File: config.mk
export PLATFORM = asap7
export DESIGN_NAME = buffer_reader_flat
export DESIGN_NICKNAME = d
export VERILOG_FILES = /design/src/rtl/buffer_pkg.sv /design/src/rtl/buffer_reader_if.sv /design/src/rtl/buffer_reader_skid.sv /design/src/rtl/buffer_reader.sv /design/src/flat_wrapper.sv
export SDC_FILE = /design/constraint.sdc
export NUM_CORES = 1
export LEC_CHECK = 0
export ABC_AREA = 1
export BUFFER_PORTS_ARGS = -buffer_cell BUFx2_ASAP7_75t_R
export CORE_MARGIN = 2
export CORE_UTILIZATION = 59
export CORNER = BC
export CTS_BUF_LIST = BUFx8_ASAP7_75t_R
export CTS_CLUSTER_SIZE = 28
export DETAILED_ROUTE_END_ITERATION = 6
export GPL_TIMING_DRIVEN = 0
export HOLD_SLACK_MARGIN = 6.0
export PLACE_DENSITY = 0.83
export SYNTH_ARGS = -nofsm -noshare
export SYNTH_HDL_FRONTEND = slang
export SYNTH_HIERARCHICAL = 1
export SYNTH_MINIMUM_KEEP_SIZE = 0
export SYNTH_SLANG_ARGS = --single-unit
export TNS_END_PERCENT = 100
File: constraint.sdc
# times in ps, capacitances in fF
create_clock -name CLK -period 270 [get_ports CLK]
set_clock_uncertainty 5 [all_clocks]
set_input_delay 0 -clock CLK [delete_from_list [all_inputs] [get_ports CLK]]
set_output_delay 0 -clock CLK [all_outputs]
set_load 1 [all_outputs]
File: src/rtl/buffer_pkg.sv
// Shared definitions for the FIFO read-side controller: data width default,
// skid-stage state encoding and depth.
package buffer_pkg;

    localparam int unsigned DEF_DATA_WIDTH = 8;
    localparam int unsigned SKID_DEPTH     = 2;
    localparam int unsigned HELD_W         = $clog2(SKID_DEPTH + 1);

    typedef enum logic [1:0] {
        S_EMPTY = 2'd0,
        S_ONE   = 2'd1,
        S_FULL  = 2'd2
    } skid_state_t;

endpackage

File: src/rtl/buffer_reader_if.sv
// FIFO read port plus downstream valid/ready handshake of buffer_reader.
// master = the reader itself, slave = FIFO/consumer environment.
interface buffer_reader_if
    import buffer_pkg::*;
#(
    parameter int unsigned DATA_WIDTH = DEF_DATA_WIDTH
);

    logic                  Valid;
    logic                  EMPTY;
    logic [DATA_WIDTH-1:0] FIFO_DATA;
    logic                  READ;
    logic [DATA_WIDTH-1:0] DATA_OUT;
    logic                  VALID_OUT;
    logic                  READY_IN;

    modport master (
        input  Valid, EMPTY, FIFO_DATA, READY_IN,
        output READ, DATA_OUT, VALID_OUT
    );

    modport slave (
        output Valid, EMPTY, FIFO_DATA, READY_IN,
        input  READ, DATA_OUT, VALID_OUT
    );

endinterface

File: src/rtl/buffer_reader_skid.sv
// Two-entry holding stage: captures words at the tail, presents the head,
// and reports how many words it holds.
module buffer_reader_skid
    import buffer_pkg::*;
#(
    parameter int unsigned DATA_WIDTH = DEF_DATA_WIDTH
) (
    input  logic                  clk,
    input  logic                  rst_n,
    input  logic                  capture,
    input  logic                  pop,
    input  logic [DATA_WIDTH-1:0] din,
    output logic [DATA_WIDTH-1:0] head,
    output logic                  head_valid,
    output logic [HELD_W-1:0]     held
);

    skid_state_t           state_q, state_d;
    logic [DATA_WIDTH-1:0] head_q, head_d;
    logic [DATA_WIDTH-1:0] tail_q, tail_d;

    always_ff @(posedge clk or negedge rst_n) begin
        if (!rst_n) begin
            state_q <= S_EMPTY;
            head_q  <= '0;
            tail_q  <= '0;
        end else begin
            state_q <= state_d;
            head_q  <= head_d;
            tail_q  <= tail_d;
        end
    end

    always_comb begin
        state_d = state_q;
        head_d  = head_q;
        tail_d  = tail_q;
        held    = '0;
        unique case (state_q)
            S_EMPTY: begin
                if (capture) begin
                    head_d  = din;
                    state_d = S_ONE;
                end
            end
            S_ONE: begin
                held = HELD_W'(1);
                // a capture coinciding with the pop of the only word goes straight to the head
                if (capture && pop) begin
                    head_d = din;
                end else if (capture) begin
                    tail_d  = din;
                    state_d = S_FULL;
                end else if (pop) begin
                    state_d = S_EMPTY;
                end
            end
            S_FULL: begin
                held = HELD_W'(2);
                if (pop) begin
                    head_d = tail_q;
                    if (capture) tail_d = din;
                    else         state_d = S_ONE;
                end
            end
            default: state_d = S_EMPTY;
        endcase
    end

    assign head       = head_q;
    assign head_valid = (state_q != S_EMPTY);

endmodule

File: src/rtl/buffer_reader.sv
// Read-side controller for the 8-bit synchronous FIFO with a 2-entry skid stage.
// Optional accepted-word counter: define BUFFER_READER_WORD_COUNT_EN.
module buffer_reader
    import buffer_pkg::*;
#(
    parameter int unsigned DATA_WIDTH = DEF_DATA_WIDTH,
    parameter int unsigned CNT_WIDTH  = 8
) (
    input  logic                 CLK,
    input  logic                 RESET,
    buffer_reader_if.master      bus
`ifdef BUFFER_READER_WORD_COUNT_EN
    ,
    output logic [CNT_WIDTH-1:0] WORD_COUNT
`endif
);

    logic              inflight_q;
    logic              pop;
    logic [HELD_W-1:0] held;
    logic [2:0]        credit_after;

    assign pop = bus.VALID_OUT & bus.READY_IN;

    // words held plus in flight after this cycle's pop must stay below the stage depth
    assign credit_after = 3'(held) + 3'(inflight_q) - 3'(pop);
    assign bus.READ     = RESET & bus.Valid & ~bus.EMPTY & (credit_after < 3'(SKID_DEPTH));

    always_ff @(posedge CLK or negedge RESET) begin
        if (!RESET) inflight_q <= 1'b0;
        else        inflight_q <= bus.READ;
    end

    buffer_reader_skid #(
        .DATA_WIDTH (DATA_WIDTH)
    ) u_skid (
        .clk        (CLK),
        .rst_n      (RESET),
        .capture    (inflight_q),
        .pop        (pop),
        .din        (bus.FIFO_DATA),
        .head       (bus.DATA_OUT),
        .head_valid (bus.VALID_OUT),
        .held       (held)
    );

`ifdef BUFFER_READER_WORD_COUNT_EN
    always_ff @(posedge CLK or negedge RESET) begin
        if (!RESET)   WORD_COUNT <= '0;
        else if (pop) WORD_COUNT <= WORD_COUNT + CNT_WIDTH'(1);
    end
`endif

endmodule
File: src/flat_wrapper.sv
// flat-port wrapper written by rule: the top's interface ports become plain ports
module buffer_reader_flat import buffer_pkg::*;
#(
    parameter int unsigned DATA_WIDTH = DEF_DATA_WIDTH,
    parameter int unsigned CNT_WIDTH  = 8
)
  (CLK, RESET, bus_Valid, bus_EMPTY, bus_FIFO_DATA, bus_READY_IN, bus_READ, bus_DATA_OUT, bus_VALID_OUT);
  buffer_reader_if #(.DATA_WIDTH(DATA_WIDTH)) bus_i ();
  input  logic CLK;
  input  logic RESET;
  input wire logic [$bits(bus_i.Valid)-1:0] bus_Valid;
  input wire logic [$bits(bus_i.EMPTY)-1:0] bus_EMPTY;
  input wire logic [$bits(bus_i.FIFO_DATA)-1:0] bus_FIFO_DATA;
  input wire logic [$bits(bus_i.READY_IN)-1:0] bus_READY_IN;
  output wire logic [$bits(bus_i.READ)-1:0] bus_READ;
  output wire logic [$bits(bus_i.DATA_OUT)-1:0] bus_DATA_OUT;
  output wire logic [$bits(bus_i.VALID_OUT)-1:0] bus_VALID_OUT;
  assign bus_i.Valid = bus_Valid;
  assign bus_i.EMPTY = bus_EMPTY;
  assign bus_i.FIFO_DATA = bus_FIFO_DATA;
  assign bus_i.READY_IN = bus_READY_IN;
  assign bus_READ = bus_i.READ;
  assign bus_DATA_OUT = bus_i.DATA_OUT;
  assign bus_VALID_OUT = bus_i.VALID_OUT;
  buffer_reader #(.DATA_WIDTH(DATA_WIDTH), .CNT_WIDTH(CNT_WIDTH)) u_core (.CLK(CLK), .RESET(RESET), .bus(bus_i));
endmodule
==> results of run 1 <==
==> sequential cells by signal, summed over array words and instances (netlist names) <==
signal,count
u_core/inflight_q,1
u_core/u_skid/tail_q,8
u_core/u_skid/head,8
u_core/u_skid/state_q,2
==> power by group through the flow <==
stage / logic (mW) / clock network, mW / registers, mW
detailed placement: 0.328 / 0 / 0.183
floorplan: 0.277 / 0 / 0.180
global placement: 0.326 / 0 / 0.181
finish: 0.339 / 0.0882 / 0.180
CTS: 0.341 / 0.0887 / 0.180
global route: 0.356 / 0.0929 / 0.182
==> worst min path at each step <==
| stage | end | cells after the start | startpoint |
|---|---|---|---|
| global route | u_core/u_skid/tail_q[2] | 6 | bus_FIFO_DATA[2] |
| detailed placement | u_core/u_skid/head[5] | 1 | RESET |
| global placement | u_core/u_skid/head[1] | 1 | RESET |
| CTS | u_core/u_skid/tail_q[3] | 6 | bus_FIFO_DATA[3] |
| floorplan | u_core/inflight_q | 0 | RESET |
| finish | u_core/u_skid/tail_q[2] | 6 | bus_FIFO_DATA[2] |
==> repair_timing <==
| item | 4_1_cts | 5_1_grt |
|---|---|---|
| hold endpoints to repair | 36 | 1 |
| hold buffers | 37 | 1 |
| setup buffers | 0 | 0 |
==> worst max-delay path: cells and delay by family, from the launching register on <==
family / cells / cell delay [ps]
AND/OR/NAND/NOR: 5 / 93
buffers and inverters: 4 / 63
flip-flops: 1 / 60
AO/OA/AOI/OAI: 1 / 10
==> metal layers <==
metal / up-vias / track usage (%) / part of all wire [%]
M2: 774 / 10.4 / 38
M7: - / 0 / 0
M3: 62 / 10.0 / 51
M6: 0 / 0 / 0
M5: 0 / 1.54 / 3.2
M1: 609 / - / -
M4: 13 / 1.56 / 7.3
==> final cells by class <==
type | instances | area, µm²
multi-input combinational | 104 | 11.5
sequential | 19 | 7.20
fill | 140 | 5.41
timing repair buffer | 60 | 4.37
inverter | 27 | 1.36
tap | 42 | 1.22
tie | 19 | 0.831
buffer | 3 | 0.612
clock buffer | 3 | 0.525
clock inverter | 1 | 0.0583
==> cell usage in the layout, fill, tap and decap left out <==
cell,instances
INVx4,1
INVx3,2
INVx1,22
AO21x1,3
NAND2x1,45
DFFASRHQNx1,19
TIEHIx1,19
BUFx8,3
NOR2x1,6
AND2x2,2
OAI21x1,16
AOI21x1,4
NOR2x2,5
INVx5,1
BUFx3,1
NAND3x1,11
INVx2,2
NAND2x2,12
BUFx2,60
BUFx12f,2
==> kinds of logic (layout without fill, tap and decap cells) <==
kind of cell	after synthesis	in the layout	synth area share, %
and+or+nand+nor	81	81	42.8
DFF	19	19	34.7
buffers and inverters	30	94	9.49
other	2	19	0.422
AOI/OAI and AO/OA	23	23	12.5
==> per-stage QoR <==
step / total power, mW / setup WS (ps)
after floorplan: 0.457 / 43.1
after global placement: 0.507 / 33.4
after detailed placement: 0.511 / 30.7
after CTS: 0.610 / 22.4
after global routing: 0.631 / 12.4
final: 0.607 / 19.4
==> summary.txt, run 1 <==
RSZ-0062 raised after global routing - no
Num CTS Buffers - 3
H-tree levels - 1
clock share of power - 14.5%
M2 Routed Length - 141 µm
highest cell delay on the worst timing path - 60 ps
Gate power share - 55.8%
Syn Area/Cell - 0.134 µm²
Final min period - 251 ps
gr usage total - 4.85%
Vias/cell - 5.24
CP Capture Point - u_core/u_skid/tail_q[5]
Num Clock Sinks - 19
Die Area - 98.5 µm²
Max-slew headroom - 80.4%
Layout area overhead - 33.4%
Tcrit/Tclk final - 92.8%
worst slew pin tran - 62.8 ps
DIE WIDTH - 9.93 µm
routed length on M4 - 27 µm
Initial Util - 62.7%
non-filler cells, final - 278
final hold viol count - 0
PwrDens - 22000 mW/mm²
Hold WS - 7.01 ps
DRT Pass-1 Iters - 2
I/O pin total - 23
maximum fanout along the worst path - 9
reg-to-reg startpoint - u_core/u_skid/state_q[1]
Hold WC Path Type - in2reg
Async SR Flop Fraction - 100%
Longest Clk Path Bufs - 2
count leader, synth - NAND2x1
Routed WL - 371 µm
Wirelength per Cell - 1.33 µm
CTS tree - built
Yosys top cell by area - DFFASRHQNx1
Detail Route Antenna Nets - 0
CP cell instances - NAND2x1, NAND2x2, INVx1, BUFx3, NOR2x1, NAND2x2, INVx4, OAI21x1, BUFx2, NAND2x1
detailed placement HPWL - 261 µm
CP required - 286 ps
final instance area - 27.7 µm²
Post-CTS Resized - 0
Crit. End Element - flop
status - completed
post-route DRC violation count - 0
routed length on M3 - 189 µm
Final setup viols - 0
CP Launch Point - u_core/u_skid/state_q[1]
synthesized area - 20.7 µm²
Layout Nets - 250
Switching Share - 42.0%
r2r worst-path depth - 10
share of cells above drive strength 1 - 38.6%
CTS root buf - BUFx8
Yosys reg bits - 19
grt total ovfl - 0
Critical Path Slowest Stage Cell - DFFASRHQNx1
clock latency reported for the late side of the worst-skew pair - 34 ps
sequential-to-total area share from yosys stat - 34.7%
Post-Route Setup TNS - 0 ps
post-synth cell types - 18
Worst VDD drop - 14700 µV
dpl cells - 236
Critical Path AT - 266 ps
Placer Congestion - 0.511
Diodes inserted - 0
Yosys Warn Count - 34
Yosys top cell area share - 34.7%
vias after detailed routing - 1458
critical path class - reg2reg
Worst-path clk slew - 12 ps
dominant synthesized flop cell - DFFASRHQNx1
Area after DPL - 24.3 µm²
vias in the first global route - 1385
core region area - 33.1 µm²
DIE HEIGHT - 9.93 µm
largest net degree at the start of global routing - 20
synth top area cells - DFFASRHQNx1 (35%), NAND2x1 (19%), OAI21x1 (9.0%)
IO Port Bufs - 22
# Max-Cap Violations - 0
P_int - 353 µW
max-slew violations - 0
flop2flop setup slack - 19 ps
Reg power frac - 29.6%
Placement Rows - 21
Worst R2R End - u_core/u_skid/tail_q[5]
first-pass GRT wire length - 630 µm
Peak Freq - 3990 MHz
P_sw - 255 µW
element type at the critical path start - flop
Lkg Pwr - 15.8 nW
synth cell count leaders - NAND2x1 (45), INVx1 (22), DFFASRHQNx1 (19)
final core occ - 83.6%
DRT iter0 DRCs - 16
Cells after Synth - 155
(Power assumes the default switching activity.)
==> run 2: changes to the inputs <==
--- a/config.mk
+++ b/config.mk
@@ -7,15 +7,18 @@
 export LEC_CHECK = 0
 export ABC_AREA = 1
 export BUFFER_PORTS_ARGS = -buffer_cell BUFx2_ASAP7_75t_R
+export CELL_PAD_IN_SITES_DETAIL_PLACEMENT = 2
+export CELL_PAD_IN_SITES_GLOBAL_PLACEMENT = 2
 export CORE_MARGIN = 2
-export CORE_UTILIZATION = 59
+export CORE_UTILIZATION = 39
 export CORNER = BC
 export CTS_BUF_LIST = BUFx8_ASAP7_75t_R
 export CTS_CLUSTER_SIZE = 28
 export DETAILED_ROUTE_END_ITERATION = 6
+export GPL_ROUTABILITY_DRIVEN = 0
 export GPL_TIMING_DRIVEN = 0
 export HOLD_SLACK_MARGIN = 6.0
-export PLACE_DENSITY = 0.83
+export PLACE_DENSITY_LB_ADDON = 0.1
 export SYNTH_ARGS = -nofsm -noshare
 export SYNTH_HDL_FRONTEND = slang
 export SYNTH_HIERARCHICAL = 1
==> constraint.sdc (replaced) <==
# times in ps, capacitances in fF
create_clock -name CLK -period 260 [get_ports CLK]
set_clock_uncertainty 5 [all_clocks]
set_input_delay 0 -clock CLK [delete_from_list [all_inputs] [get_ports CLK]]
set_output_delay 0 -clock CLK [all_outputs]
set_load 1 [all_outputs]
==> run 2 against run 1 <==
Effect of this change: routed wire length is 77% higher; hold slack gained 2.2 ps; total power increased by 8.7%; via count up 18%; non-clock buffer count increased by 8; clock power rose by 4.1%; sequential share of layout area is 0.88 points lower; fmax decreased by 1.7%; die area up 29%.
==> summary.txt, run 2 (synthesized netlist as in run 1, its figures left out) <==
DRT Pass-1 Iters - 2 (unchanged)
Layout Nets - 258 (was 250)
PwrDens - 23100 mW/mm² (was 22000 mW/mm²)
Tcrit/Tclk final - 98.1% (was 92.8%)
Hold EP - u_core/u_skid/tail_q[5] (was u_core/u_skid/tail_q[2])
IO Port Bufs - 22 (unchanged)
Max-slew headroom - 77.8% (was 80.4%)
H-tree levels - 1 (unchanged)
reg-to-reg startpoint - u_core/u_skid/state_q[0] (was u_core/u_skid/state_q[1])
DIE HEIGHT - 11.3 µm (was 9.93 µm)
DRT iter0 DRCs - 19 (was 16)
Final setup viols - 0 (unchanged)
first-pass GRT wire length - 897 µm (was 630 µm)
Hold WC Path Type - in2reg (unchanged)
Wirelength per Cell - 2.22 µm (was 1.33 µm)
CP required - 275 ps (was 286 ps)
final hold viol count - 0 (unchanged)
hold_sp - bus_FIFO_DATA[5] (was bus_FIFO_DATA[2])
CTS root buf - BUFx8 (unchanged)
core region area - 50.8 µm² (was 33.1 µm²)
multi-input gate area in the final layout - 11.5 µm² (unchanged)
Reg power frac - 28.4% (was 29.6%)
maximum fanout along the worst path - 9 (unchanged)
Switching Share - 43.7% (was 42.0%)
Storage cell area - 7.20 µm² (unchanged)
Worst-path clk slew - 11 ps (was 12 ps)
# Max-Cap Violations - 0 (unchanged)
Layout area overhead - 38.0% (was 33.4%)
final instance area - 28.6 µm² (was 27.7 µm²)
share of cells above drive strength 1 - 40.2% (was 38.6%)
Vias/cell - 5.83 (was 5.24)
largest net degree at the start of global routing - 20 (unchanged)
CTS tree - built (unchanged)
Critical Path AT - 270 ps (was 266 ps)
DIE WIDTH - 11.3 µm (was 9.93 µm)
Post-Route Setup TNS - 0 ps (unchanged)
post-route DRC violation count - 0 (unchanged)
gr usage total - 5.65% (was 4.85%)
Initial Util - 40.8% (was 62.7%)
P_int - 372 µW (was 353 µW)
critical path class - reg2reg (unchanged)
Lkg Pwr - 16.9 nW (was 15.8 nW)
vias in the first global route - 1634 (was 1385)
Hold Crit Depth - 6 (unchanged)
Routed WL - 658 µm (was 371 µm)
fin worst setup slack - 5.01 ps (was 19.4 ps)
element type at the critical path start - flop (unchanged)
Longest Clk Path Bufs - 2 (unchanged)
detailed placement HPWL - 319 µm (was 261 µm)
max-slew violations - 0 (unchanged)
Detail Route Antenna Nets - 0 (unchanged)
Worst VDD drop - 3770 µV (was 14700 µV)
commonest cells after routing, fill and taps aside - BUFx2 (61), NAND2x1 (45), INVx1 (23) (was BUFx2 (60), NAND2x1 (45), INVx1 (22))
Place WS - 17.1 ps (was 30.7 ps)
vias after detailed routing - 1726 (was 1458)
I/O pin total - 23 (unchanged)
Placement Rows - 26 (was 21)
status - completed (unchanged)
Crit. End Element - flop (unchanged)
Peak Freq - 3920 MHz (was 3990 MHz)
Num Clock Sinks - 19 (unchanged)
Num CTS Buffers - 3 (unchanged)
Worst R2R End - u_core/u_skid/tail_q[0] (was u_core/u_skid/tail_q[5])
Tot Pwr - 660 µW (was 607 µW)
grt total ovfl - 0 (unchanged)
P_sw - 288 µW (was 255 µW)
clock latency reported for the late side of the worst-skew pair - 34 ps (about the same)
clock share of power - 13.9% (was 14.5%)
r2r worst-path depth - 11 (was 10)
Diodes inserted - 0 (unchanged)
Area after DPL - 24.6 µm² (was 24.3 µm²)
Gate power share - 57.7% (was 55.8%)
Die Area - 127 µm² (was 98.5 µm²)
worst slew pin tran - 70.9 ps (was 62.8 ps)
commonest non-fill, non-tap cell in the layout - BUFx2 (unchanged)
flop2flop setup slack - 5 ps (was 19 ps)
Final min period - 255 ps (was 251 ps)
fillcell total - 385 (was 140)
-- run 2: cell types whose count changed in the layout (fill, tap and decap cells not counted) --
cell | before | now
BUFx2 | 60 | 61
BUFx3 | 1 | 8
INVx1 | 22 | 23
INVx2 | 2 | 1
-- run 2: worst max path at each step --
| stage | startpoint | to | slack, ps | depth (start not counted) |
|---|---|---|---|---|
| finish | u_core/u_skid/state_q[0] | u_core/u_skid/tail_q[0] | 5 | 11 |
| global route | u_core/u_skid/state_q[0] | u_core/u_skid/tail_q[0] | -2 | 11 |
| CTS | u_core/u_skid/state_q[1] | u_core/u_skid/tail_q[6] | 10 | 10 |
| detailed placement | u_core/u_skid/state_q[1] | u_core/u_skid/head[5] | 17 | 8 |
| global placement | u_core/u_skid/state_q[1] | u_core/u_skid/head[4] | 21 | 8 |
| floorplan | u_core/u_skid/state_q[1] | u_core/u_skid/head[0] | 33 | 8 |
-- run 2: critical path, stage by stage (launching register included) --
cell and delay (ps):
DFFASRHQNx1 49, BUFx12f 20, NAND2x1 21, NAND2x2 13
INVx1 9, BUFx3 20, AND2x2 20, NAND2x2 19
INVx3 24, OAI21x1 10, BUFx2 16, NAND2x1 8
-- run 2: routing by layer --
metal	track usage, %	vias to the layer above	wire, µm
M2	12.0	998	255
M1	-	625	-
M5	1.32	0	11
M4	1.80	12	50
M6	0	0	0
M7	0	-	0
M3	12.0	91	341
-- run 2: layout make-up --
class | count | area share [%]
Clock buffer | 3 | 1.83
Tie cell | 19 | 2.90
Inverter | 27 | 4.74
Sequential cell | 19 | 25.2
Buffer | 3 | 2.14
Clock inverter | 1 | 0.153
Timing Repair Buffer | 68 | 17.7
Multi-Input combinational cell | 104 | 40.1
Tap cell | 52 | 5.30
-- run 2: timing repair --
action | CTS | global route
hold buffers | 39 | 0
gates resized for setup | 0 | 0
hold endpoints to repair | 36 | 0
setup buffers | 0 | 7
setup endpoints to repair | 0 | 8
-- run 2: power groups by stage --
stage	clock (mW)	sequential, mW	combinational, mW
after detailed placement	0	0.190	0.346
after floorplan	0	0.187	0.287
after global routing	0.0951	0.189	0.398
after global placement	0	0.189	0.341
final	0.0918	0.188	0.381
after CTS	0.0922	0.187	0.360
-- run 2: through the flow --
stage | cells | utilization, % | hold slack [ps]
2_1_floorplan | 172 | - | -21.9
3_3_place_gp | 246 | 48.4 | 6.39
3_5_place_dp | 246 | 48.4 | 6.66
4_1_cts | 289 | 55.1 | 6.67
5_1_grt | 296 | 56.3 | 9.27
6_report | 296 | 56.3 | 9.21
